===== src/rtl/cnt4_2x_pkg.sv =====
// Shared constants and standard-cell gate models for the cnt4_2x counter.
package cnt4_2x_pkg;

  localparam int          CNT_W   = 4;
  localparam logic [3:0]  CNT_RST = 4'b0000;
  localparam logic [3:0]  CNT_MAX = 4'b1111;

  // 2-input NAND cell.
  function automatic logic nand_2x(input logic a, input logic b);
    return ~(a & b);
  endfunction

  // 2-input NOR cell.
  function automatic logic nor_2x(input logic a, input logic b);
    return ~(a | b);
  endfunction

  // Inverter cell.
  function automatic logic inv(input logic a);
    return ~a;
  endfunction

  // 4-input AND from the downstream gate stage, reused for the terminal-count decode.
  function automatic logic and4_2x(input logic [3:0] a);
    return a[0] & a[1] & a[2] & a[3];
  endfunction

  // Exclusive-OR assembled from four NAND cells, used for the toggle of each counter bit.
  function automatic logic xor_nand(input logic a, input logic b);
    logic n1;
    n1 = nand_2x(a, b);
    return nand_2x(nand_2x(a, n1), nand_2x(b, n1));
  endfunction

endpackage


===== src/rtl/dff_rstb_2x.sv =====
// Single D flop with asynchronous active-low reset; one per stored counter bit.
module dff_rstb_2x #(
  parameter logic RST_VAL = 1'b0
) (
  input  logic clk,
  input  logic rst_n,
  input  logic d,
  output logic q
);

  // Capture d on the rising edge; reset forces the flop immediately, independent of the clock.
  always_ff @(posedge clk or negedge rst_n) begin
    if (!rst_n) begin
      q <= RST_VAL;
    end else begin
      q <= d;
    end
  end

endmodule


===== src/rtl/cnt4_2x.sv =====
// 4-bit loadable up-counter with terminal count, chainable carry-out and sticky overflow.
// Next-state logic is expressed purely in NAND/NOR/INV cells so it maps one-to-one onto the row.
module cnt4_2x
  import cnt4_2x_pkg::*;
(
  input  logic             CLK,
  input  logic             RSTB,
  input  logic             EN,
  input  logic             LD,
  input  logic [CNT_W-1:0] DIN,
  output logic [CNT_W-1:0] Q,
  output logic             TC,
  output logic             CO,
  output logic             OVF
);

  logic [CNT_W-1:0] q_q;
  logic [CNT_W-1:0] q_d;
  logic             ovf_q;
  logic             ovf_d;
  logic [CNT_W:0]   carry;
  logic [CNT_W-1:0] toggle;
  logic             ld_n;

  // Carry chain, per-bit toggle and load/increment/hold mux; carry[CNT_W] marks the wrap edge.
  always_comb begin
    carry  = '0;
    toggle = '0;
    q_d    = '0;
    ld_n   = inv(LD);
    carry[0] = EN;
    for (int i = 0; i < CNT_W; i++) begin
      toggle[i]  = xor_nand(q_q[i], carry[i]);
      carry[i+1] = inv(nand_2x(carry[i], q_q[i]));
      q_d[i]     = nand_2x(nand_2x(LD, DIN[i]), nand_2x(ld_n, toggle[i]));
    end
    ovf_d = nor_2x(LD, nor_2x(ovf_q, carry[CNT_W]));
  end

  // Counter state flops, one cell per bit.
  for (genvar g = 0; g < CNT_W; g++) begin : g_q_ff
    dff_rstb_2x #(.RST_VAL(CNT_RST[g])) u_q_ff (
      .clk   (CLK),
      .rst_n (RSTB),
      .d     (q_d[g]),
      .q     (q_q[g])
    );
  end

  // Sticky overflow flop: set by a wrap, cleared only by load or reset.
  dff_rstb_2x #(.RST_VAL(1'b0)) u_ovf_ff (
    .clk   (CLK),
    .rst_n (RSTB),
    .d     (ovf_d),
    .q     (ovf_q)
  );

  assign Q   = q_q;
  assign OVF = ovf_q;
  assign TC  = and4_2x(q_q);
  assign CO  = nor_2x(nand_2x(TC, EN), LD);

endmodule


===== config.mk =====
export PLATFORM = asap7
export DESIGN_NAME = cnt4_2x
export DESIGN_NICKNAME = d
export VERILOG_FILES = /design/src/rtl/cnt4_2x_pkg.sv /design/src/rtl/dff_rstb_2x.sv /design/src/rtl/cnt4_2x.sv
export SDC_FILE = /design/constraint.sdc
export NUM_CORES = 1
export LEC_CHECK = 0
export BUFFER_PORTS_ARGS = -buffer_cell BUFx2_ASAP7_75t_R
export CORE_AREA = 2.5 2.5 6.6 6.8
export CORNER = TC
export DETAILED_ROUTE_END_ITERATION = 10
export DIE_AREA = 0 0 9.1 9.3
export GPL_TIMING_DRIVEN = 0
export PLACE_DENSITY = 0.51
export SYNTH_ARGS = -nofsm -noshare
export SYNTH_HDL_FRONTEND = slang
export SYNTH_SLANG_ARGS = --single-unit

===== constraint.sdc =====
# times in ps, capacitances in fF
create_clock -name CLK -period 220 [get_ports CLK]
set_input_delay 22 -clock CLK [delete_from_list [all_inputs] [get_ports CLK]]
set_output_delay 22 -clock CLK [all_outputs]
set_load 5 [all_outputs]

Word level (Yosys, flattened, before mapping) --
Cells that the tools add are included.
Storage, ports and cells: bits in registers 5, input port bits 8, word-level logic and storage cells 73
Cells by class: bitwise logic cells 68
Operators by type and width (number):
- $not A1 Y1 | 33
- $and A1 B1 Y1 | 32
- $or A1 B1 Y1 | 3

Longest topological paths before layout --
Gate-level depths: netlist of the first run.
depth in word-level cells 13, gate-level depth with buffers 3, mapped depth without buffers 3

By module --
Synthesis of the first run repeated with hierarchy kept, for this count alone.
Unflattened totals: cells, all modules 35, area, all modules 4.680 um^2
Modules (own cells, without submodules):
- dff_rstb_2x | instances 5, cells an instance 3, area each 0.496 um^2
- cnt4_2x | instances 1, cells an instance 20, area each 2.202 um^2

Worst setup path before layout of the first run --
Ideal clock, no wire load.
kind register to register, start register g_q_ff[0].u_q_ff.q, end register g_q_ff[3].u_q_ff.q, arrival time 144.6 ps, slack 47.0 ps, cell stages (with the launch flop) 4, buffers on the path 0, period minus slack after synthesis 173.0 ps, cell sequence DFFASRHQNx1 > NOR2x2 > AND4x2 > AOI221x1
Between the ends: cells in the longest elaborated chain, start to end 13, elaborated cells on any way between the ends 15, classes of those cells 15 x bitwise
RTL lines:
- from (decl) | line dff_rstb_2x.sv:8 | output logic q
- from (signal assigned) | line dff_rstb_2x.sv:14 | q <= RST_VAL;
- from (signal assigned) | line dff_rstb_2x.sv:16 | q <= d;
- $and A1 B1 Y1 (*) (3 in a row) | line cnt4_2x_pkg.sv:10 | return ~(a & b);
- $and A1 B1 Y1 | line cnt4_2x_pkg.sv:10
- $not A1 Y1
- $and A1 B1 Y1 | line cnt4_2x_pkg.sv:10
- $not A1 Y1 | line cnt4_2x_pkg.sv:10
- $and A1 B1 Y1 (*) | line cnt4_2x_pkg.sv:10
- $not A1 Y1 (*) | line cnt4_2x_pkg.sv:10
- $and A1 B1 Y1 (*) | line cnt4_2x_pkg.sv:10
- $not A1 Y1 (*) | line cnt4_2x_pkg.sv:10
- $and A1 B1 Y1 (*) | line cnt4_2x_pkg.sv:10
- $not A1 Y1 (*) | line cnt4_2x_pkg.sv:10
- net g_q_ff[3].u_q_ff.d | line dff_rstb_2x.sv:7 | input logic d,
- to (signal assigned) | line dff_rstb_2x.sv:14
- to (signal assigned) | line dff_rstb_2x.sv:16
- to (decl) | line dff_rstb_2x.sv:8
The timed path passes the listed nets; every way through them passes the cells marked *.

Final worst setup path of the first run --
start register g_q_ff[1].u_q_ff.q, end output CO
Between the ends: cells in the longest elaborated chain, start to end 7
RTL lines:
- from (decl) | line dff_rstb_2x.sv:8
- from (signal assigned) | line dff_rstb_2x.sv:14
- from (signal assigned) | line dff_rstb_2x.sv:16
- $and A1 B1 Y1 (3 in a row) | line cnt4_2x_pkg.sv:25 | return a[0] & a[1] & a[2] & a[3];
- $and A1 B1 Y1 | line cnt4_2x_pkg.sv:10
- $not A1 Y1 | line cnt4_2x_pkg.sv:10
- $or A1 B1 Y1 | line cnt4_2x_pkg.sv:15 | return ~(a | b);
- $not A1 Y1 | line cnt4_2x_pkg.sv:15
- to (decl) | line cnt4_2x.sv:13 | output logic CO,
No other way between the ends.

==> reports/qor.csv, run 1 <==
metric,value,unit
clockRootBuffer,BUFx2,
n_antenna_cell,0,
die_x,9.100,um
use_m2,2.774,%
setup_viol,0,
cts_tree,built,
cp_max_fo,3,
wl,113,um
relSlewSlack,87.58,%
ant_nets,0,
fin_nets,77,
start_util,29.87,%
avgSynthCellArea,0.1289,sq um
rsz0062_at_grt,false,
synth.cell_area,4.899,sq um
wl_m4,20,um
fin_crit,212.3,ps
synth-seq-area-share,38.69,%
cellLeakagePower,5.618,nW
wl_per_cell,1.153,um
finalHoldViolCount,0,
m3_usage,3.182,%
grt_max_degree,8,
slew_viol_final,0,
gp_congestion,0.4505,
clk_pin_slew,12,ps
drive_above_1_share,60.29,%
busiest_layer,M3,
grt_pass1_vias,408,
vias_per_cell,3.776,
synth-seq-cells,5,
setup-tns-final,0,ps
place_area,6.969,sq um
num_rows,15,
yosysUniqueCellTypes,17,
wl_m3,48,um
vias,370,
crit_required,198,ps
worst_pin_slew,39.76,ps
whs,10.81,ps
place_hpwl,93.80,um
critPathKind,register to primary output,
clock_sinks,5,
vdd_drop_max,3200,uV
grt.total_usage,1.806,%
min_delay_path_depth,2,
status,"finished, final reports clean",
die_h,9.300,um
syn2layout_area_growth,63.39,%
post-route-period-util,96.51,%
io_buffer_count,14,
dieArea,84.63,sq um
maxCapViolations,0,
gr-total-overflow,0,
arrival,190,ps
drt_iter0_drc,2,
ios,15,
netlist_instances,38,
coreArea,16.40,sq um
first_pass_iters,2,
cpPeakStageDelay,70,ps
final_util,48.80,%
stdcell_area,8.004,sq um
hold_class,input port to register,
use_m4,1.588,%
crit_path_end_kind,primary output,
cts_buffers,3,
routedLengthm2,32,um
grt_pass1_wl,184,um
clockBufferDepth,2,
mostFrequentLayoutCells,"BUFx2 (23), INVx1 (8), BUFx3 (6), DFFASRHQNx1 (5), TIEHIx1 (5)",
drc,0,
clock-skew-final,1.569,ps
fillers,86,
max_freq,4710,MHz
synth_warnings,1,
path_cells,NOR2x2 -> AND4x2 -> BUFx3,
worstSkewPairLatency,35,ps
final_common_cell,BUFx2,
htree_levels,1,
rr_worst_depth,3,
p_per_area,11430,nW/um^2
worst_path_max_delay_cell,DFFASRHQNx1,
cp-start-kind,register,
[logic make-up after synthesis]
group,count (synthesis),share of synthesized area [%]
DFF,5,38.69
other,1,0.8929
AOI/OAI and AO/OA,7,21.13
xor gates and xnor gates,1,3.274
buffers and inverters,13,14.29
and+or+nand+nor,11,21.73
[final cells by class]
type	instances	area, sq um	share of cell area (%)
flip-flops and latches	5	1.895	23.68
tie cells	5	0.2187	2.732
well taps	30	0.8748	10.93
plain buffers	4	0.2916	3.643
multi-input cells	19	2.260	28.23
inverters	9	0.4082	5.100
repair buffers	22	1.764	22.04
clock buffers	4	0.2916	3.643
[per-stage QoR]
step	instances	setup WS (ps)	power [W]
floorplan	42	46.98	0.00004834
global placement	86	26.06	0.00005677
detailed placement	86	27.21	0.00005663
CTS	97	0.004871	0.00009136
global route	98	2.194	0.00009535
finish	98	7.669	0.00009147
[state kept, by name, indices dropped and copies added, names as in the netlist]
| register | count |
|---|---|
| g_q_ff.u_q_ff.q | 4 |
| u_ovf_ff.q | 1 |
[per-layer routing]
metal	vias up	part of all wire (%)
M1	170	-
M6	0	0
M4	10	18
M2	172	28
M5	0	11
M7	-	0
M3	18	42
[worst max-delay path, delay by kind of cell, from the launching register on]
kind / cells / cell delay [ps]
flops: 1 / 70
simple gates: 2 / 59
buf+inv: 1 / 25
[what timing repair did]
item | 4_1_cts | 5_1_grt
gates resized for setup | 0 | 1
endpoints found under the hold margin | 5 | 0
pin swaps | 0 | 1
hold buffers | 2 | 0
setup endpoints to repair | 1 | 1
setup buffers | 5 | 1
[synthesized netlist by cell type, drive strengths merged]
master,instances,area share [%]
INV,9,8.3
DFFASRHQN,5,39
AND2,4,7.1
BUF,4,6.0
AO21,3,5.4
AO31,2,9.5
NAND2,2,3.6
NOR2,2,4.8
AND3,1,1.8
AND4,1,2.4
AOI221,1,4.2
OA21,1,2.1
OR4,1,2.1
TIEHI,1,0.89
XNOR2,1,3.3
[path summary, 6_finish.rpt]
kind / startpoint / to / slack [ps]
worst max register to register: g_q_ff[1].u_q_ff.q / g_q_ff[3].u_q_ff.q / 43
worst max-delay path: g_q_ff[1].u_q_ff.q / CO / 8
max in group asynchronous: RSTB / g_q_ff[3].u_q_ff.q / 194
min in group asynchronous: RSTB / u_ovf_ff.q / 11
worst min-delay path: LD / g_q_ff[3].u_q_ff.q / 11
worst min register to register: u_ovf_ff.q / u_ovf_ff.q / 72
[report_power, final]
| group | switching, W | internal (W) | total [W] |
|---|---|---|---|
| clock network | 0.0000106 | 0.0000182 | 0.0000287 |
| logic | 0.0000176 | 0.0000186 | 0.0000362 |
| registers | 0.00000251 | 0.0000240 | 0.0000265 |
| total | 0.0000307 | 0.0000607 | 0.0000915 |
Note: power is estimated with default switching activity, not from simulation.
==> inputs of run 2 (changes only) <==
clock period = 197 ps   (was 220 ps; I/O delays follow)
==> run 2 against run 1 <==
The flow now finishes with violations (negative setup slack); combinational power rose by 25%; clock-buffer cell count did not move; hold slack got worse by 2.6 ps; global-route usage rose by 0.092 points; largest cell class is now non-clock buffers; critical path depth did not move; setup slack got worse by 18 ps; register-to-register slack got worse by 36 ps; utilization grew 3.4 points.
==> reports/qor.csv, run 2 (same netlist as run 1, synthesis figures left out) <==
metric,value,unit
crit_required,177,ps
grt_max_degree,8,
cts_buffers,3,
syn2layout_area_growth,74.70,%
dr.max_layer_used,M5,
largest-register,g_q_ff.u_q_ff.q,
slew_viol_final,0,
die_h,9.300,um
status,finished with violations,
fin_crit,207.0,ps
reg2reg_to,u_ovf_ff.q,
mostFrequentLayoutCells,"BUFx2 (17), BUFx3 (8)",
cts_tree,built,
ios,15,
finalHoldViolCount,0,
relSlewSlack,87.65,%
failed_checks,negative setup slack,
p_per_area,12550,nW/um^2
post-route-period-util,105.1,%
io_buffer_count,14,
wl,123,um
max_freq,4831,MHz
startpoint,g_q_ff[1].u_q_ff.q,
wl_m4,19,um
cellLeakagePower,6.971,nW
die_x,9.100,um
placedCellCount,86,
dieArea,84.63,sq um
hold_start,LD,
place_hpwl,93.80,um
fin_nets,78,
wl_per_cell,1.242,um
setup_viol,2,
cp_max_fo,3,
crit_path_end_kind,primary output,
vias,396,
vias_per_cell,4.000,
maxCapViolations,0,
worstSkewPairLatency,35,ps
clock_sinks,5,
top_regs,"g_q_ff.u_q_ff.q x4, u_ovf_ff.q x1",
start_util,29.87,%
clockRootBuffer,BUFx2,
clk_pin_slew,12,ps
largest_register_ffs,4,
drive_above_1_share,68.12,%
final_util,52.18,%
critPathKind,register to primary output,
rsz0062_at_grt,true,
first_pass_iters,2,
drc,0,
htree_levels,1,
coreArea,16.40,sq um
cp-start-kind,register,
n_antenna_cell,0,
hold_class,input port to register,
rr_worst_depth,5,
grt.total_usage,1.897,%
ff2ff_setup_slack,7,ps
cp-endpoint,CO,
clockBufferDepth,2,
worst_pin_slew,39.51,ps
wl_m3,59,um
drt_iter0_drc,5,
ant_nets,0,
num_rows,15,
clock-skew-final,1.382,ps
setup_ws,-10.00,ps
power,0.0001074,W
grt_pass1_wl,194,um
crit-reg2reg-launch,g_q_ff[3].u_q_ff.q,
gr-total-overflow,0,
routedLengthm2,33,um
layout.cells.non_filler,99,
final_common_cell,BUFx2,
arrival,187,ps
gp_congestion,0.4505,
grt_pass1_vias,425,
vdd_drop_max,3634,uV
-- run 2: cell count changes in the layout (fill, tap and decap cells not counted), sizes merged --
cell and delta:
BUF +1
-- run 2: repair_timing --
action / in CTS / in global routing
hold buffers: 2 / 0
pin swaps: 3 / 4
gates resized for setup: 14 / 5
setup buffers: 8 / 2
endpoints found under the setup margin: 4 / 4
hold endpoints to repair: 5 / 0
-- run 2: how the worst min path moves through the flow --
stage | end | slack [ps] | cells after the start
2_1_floorplan | g_q_ff[0].u_q_ff.q | -1 | 0
6_report | g_q_ff[3].u_q_ff.q | 8 | 2
3_3_place_gp | g_q_ff[3].u_q_ff.q | 16 | 1
4_1_cts | u_ovf_ff.q | 8 | 3
5_1_grt | u_ovf_ff.q | 9 | 3
3_5_place_dp | g_q_ff[3].u_q_ff.q | 16 | 1
-- run 2: layout make-up --
| class | instances | area (sq um) |
|---|---|---|
| multi-input combinational | 19 | 2.318 |
| inverter | 9 | 0.4666 |
| tap | 30 | 0.8748 |
| sequential | 5 | 1.895 |
| fill | 94 | 7.844 |
| tie | 5 | 0.2187 |
| buffer | 2 | 0.1458 |
| timing repair buffer | 25 | 2.347 |
| clock buffer | 4 | 0.2916 |
-- run 2: through the flow --
stage                     hold WS [ps]  cell area (sq um)  setup TNS (ps)  setup WS [ps]
after CTS                        8.037              8.354          -15.36         -8.943
after global routing             8.523              8.558          -26.33         -15.00
after floorplan                 -1.463              5.074               0          23.98
after detailed placement         16.14              6.969               0          6.514
final                            8.245              8.558          -14.09         -10.00
after global placement           16.02              6.969               0          5.357
-- run 2: layer usage --
layer	global-route usage (%)	up-vias
M3	3.611	18
M2	2.732	197
M1	-	172
M4	1.588	9
M7	0	-
M5	1.482	0
M6	0	0
-- run 2: where the power goes --
part           internal (W)  switching [W]
clock network     0.0000203      0.0000120
registers         0.0000268     0.00000290
logic             0.0000238      0.0000216
-- run 2: worst max-delay path, cell delays in order (launching register included) --
cell	delay (ps)
DFFASRHQNx1	69
NOR2x2	20
AND4x2	40
BUFx6f	21
==> inputs of run 3 (changes only) <==
CELL_PAD_IN_SITES_DETAIL_PLACEMENT = 0   (was default)
CELL_PAD_IN_SITES_GLOBAL_PLACEMENT = 1   (was default)
PLACE_DENSITY = 0.64   (was 0.51)
==> run 3 against run 2 <==
Register-to-register slack got worse by 2 ps; highest routed layer unchanged; sequential power is essentially flat; largest power group unchanged; non-clock buffer count increased by 3; combinational power up 6.4%; final cell count up 3.0%; clock-buffer cell count is the same; critical path depth up 2; the flow still finishes with violations (negative setup slack).
==> reports/qor.csv, run 3 (same netlist as run 1, synthesis figures left out) <==
metric,value,unit
status,finished with violations,
failed_checks,negative setup slack,
gp_congestion,0.4486,
die_x,9.100,um
setup_ws,-11.33,ps
wl,125,um
die_h,9.300,um
grt.total_usage,1.921,%
wl_m4,17,um
mostFrequentLayoutCells,"BUFx2 (16), BUFx3 (14), INVx1 (5), DFFASRHQNx1 (5), TIEHIx1 (5)",
htree_levels,1,
wl_per_cell,1.225,um
start_util,29.87,%
relSlewSlack,87.78,%
worst_pin_slew,39.12,ps
dieArea,84.63,sq um
first_pass_iters,2,
cts_buffers,3,
rsz0062_at_grt,true,
multi_input_area,2.260,sq um
fin_nets,81,
hold_class,input port to register,
cp-start-kind,register,
gr-total-overflow,0,
maxCapViolations,0,
crit_path_end_kind,primary output,
cts_tree,built,
regArea,1.895,sq um
slew_viol_final,0,
final_common_cell,BUFx2,
power,0.0001111,W
cp_max_fo,4,
routedLengthm2,39,um
ios,15,
fillers,109,
drt_iter0_drc,14,
wl_m3,56,um
num_rows,15,
ant_nets,0,
drc,0,
n_antenna_cell,0,
grt_pass1_wl,194,um
clock-skew-final,2.200,ps
final_util,52.89,%
arrival,189,ps
largest-register,g_q_ff.u_q_ff.q,
syn2layout_area_growth,77.08,%
drive_above_1_share,66.67,%
grt_pass1_vias,420,
fin_crit,208.3,ps
top_regs,"g_q_ff.u_q_ff.q x4, u_ovf_ff.q x1",
io_buffer_count,14,
place_hpwl,98,um
vdd_drop_max,2627,uV
clockBufferDepth,2,
ff2ff_setup_slack,5,ps
largest_register_ffs,4,
p_per_area,12810,nW/um^2
clk_pin_slew,14,ps
max_freq,4800,MHz
crit_required,177,ps
clock_sinks,5,
cellLeakagePower,6.859,nW
coreArea,16.40,sq um
vias,425,
clockRootBuffer,BUFx2,
worstSkewPairLatency,36,ps
post-route-period-util,105.7,%
setup_viol,2,
vias_per_cell,4.167,
grt_max_degree,8,
finalHoldViolCount,0,
critPathKind,register to primary output,
## run 3: final cells by class
class / instances / area share, %
repair buffers: 28 / 29.24
multi-input cells: 19 / 26.05
flip-flops and latches: 5 / 21.85
well taps: 30 / 10.08
inverters: 9 / 5.210
clock buffers: 4 / 3.361
tie cells: 5 / 2.521
plain buffers: 2 / 1.681
## run 3: report_power, final
part | internal (W) | switching (W) | total, W
clock | 0.0000203 | 0.0000130 | 0.0000333
combinational | 0.0000266 | 0.0000216 | 0.0000483
sequential | 0.0000268 | 0.00000271 | 0.0000295
total | 0.0000738 | 0.0000374 | 0.000111
## run 3: per-layer routing
layer / GRT usage, % / up-vias / part of all wire, %
M2: 3.109 / 217 / 31
M6: 0 / 0 / 0
M7: 0 / - / 0
M3: 3.396 / 21 / 45
M5: 1.816 / 0 / 8.8
M1: - / 178 / -
M4: 1.241 / 9 / 14
## run 3: critical path: stages (launching register included)
cell and delay (ps):
DFFASRHQNx1 67, NOR2x2 21, BUFx3 23, NAND2x1 9, INVx1 9, BUFx3 23
## run 3: final timing paths
check	end	cells past startpoint	start
setup / recovery	TC	5	g_q_ff[0].u_q_ff.q
hold / removal	g_q_ff[3].u_q_ff.q	2	LD
setup reg to reg	g_q_ff[3].u_q_ff.q	4	g_q_ff[1].u_q_ff.q
hold reg to reg	u_ovf_ff.q	2	u_ovf_ff.q
max in group asynchronous	g_q_ff[1].u_q_ff.q	3	RSTB
min in group asynchronous	g_q_ff[3].u_q_ff.q	3	RSTB
## run 3: per-stage QoR
step / setup slack, ps / TNS (ps) / cell area, sq um / std cells / hold WS [ps]
floorplan: 23.98 / 0 / 5.074 / 42 / -1.463
global placement: 6.181 / 0 / 6.969 / 86 / 16.57
detailed placement: 6.642 / 0 / 6.969 / 86 / 16.43
CTS: -10.79 / -20.82 / 8.325 / 99 / 7.713
global route: -17.05 / -35.18 / 8.675 / 102 / 7.286
finish: -11.33 / -22.26 / 8.675 / 102 / 6.838
## run 3: what timing repair did
action | 4_1_cts | 5_1_grt
setup endpoints to repair | 3 | 5
hold buffers | 2 | 0
gates resized for setup | 14 | 4
pin swaps | 4 | 3
hold endpoints to repair | 5 | 0
setup buffers | 8 | 4
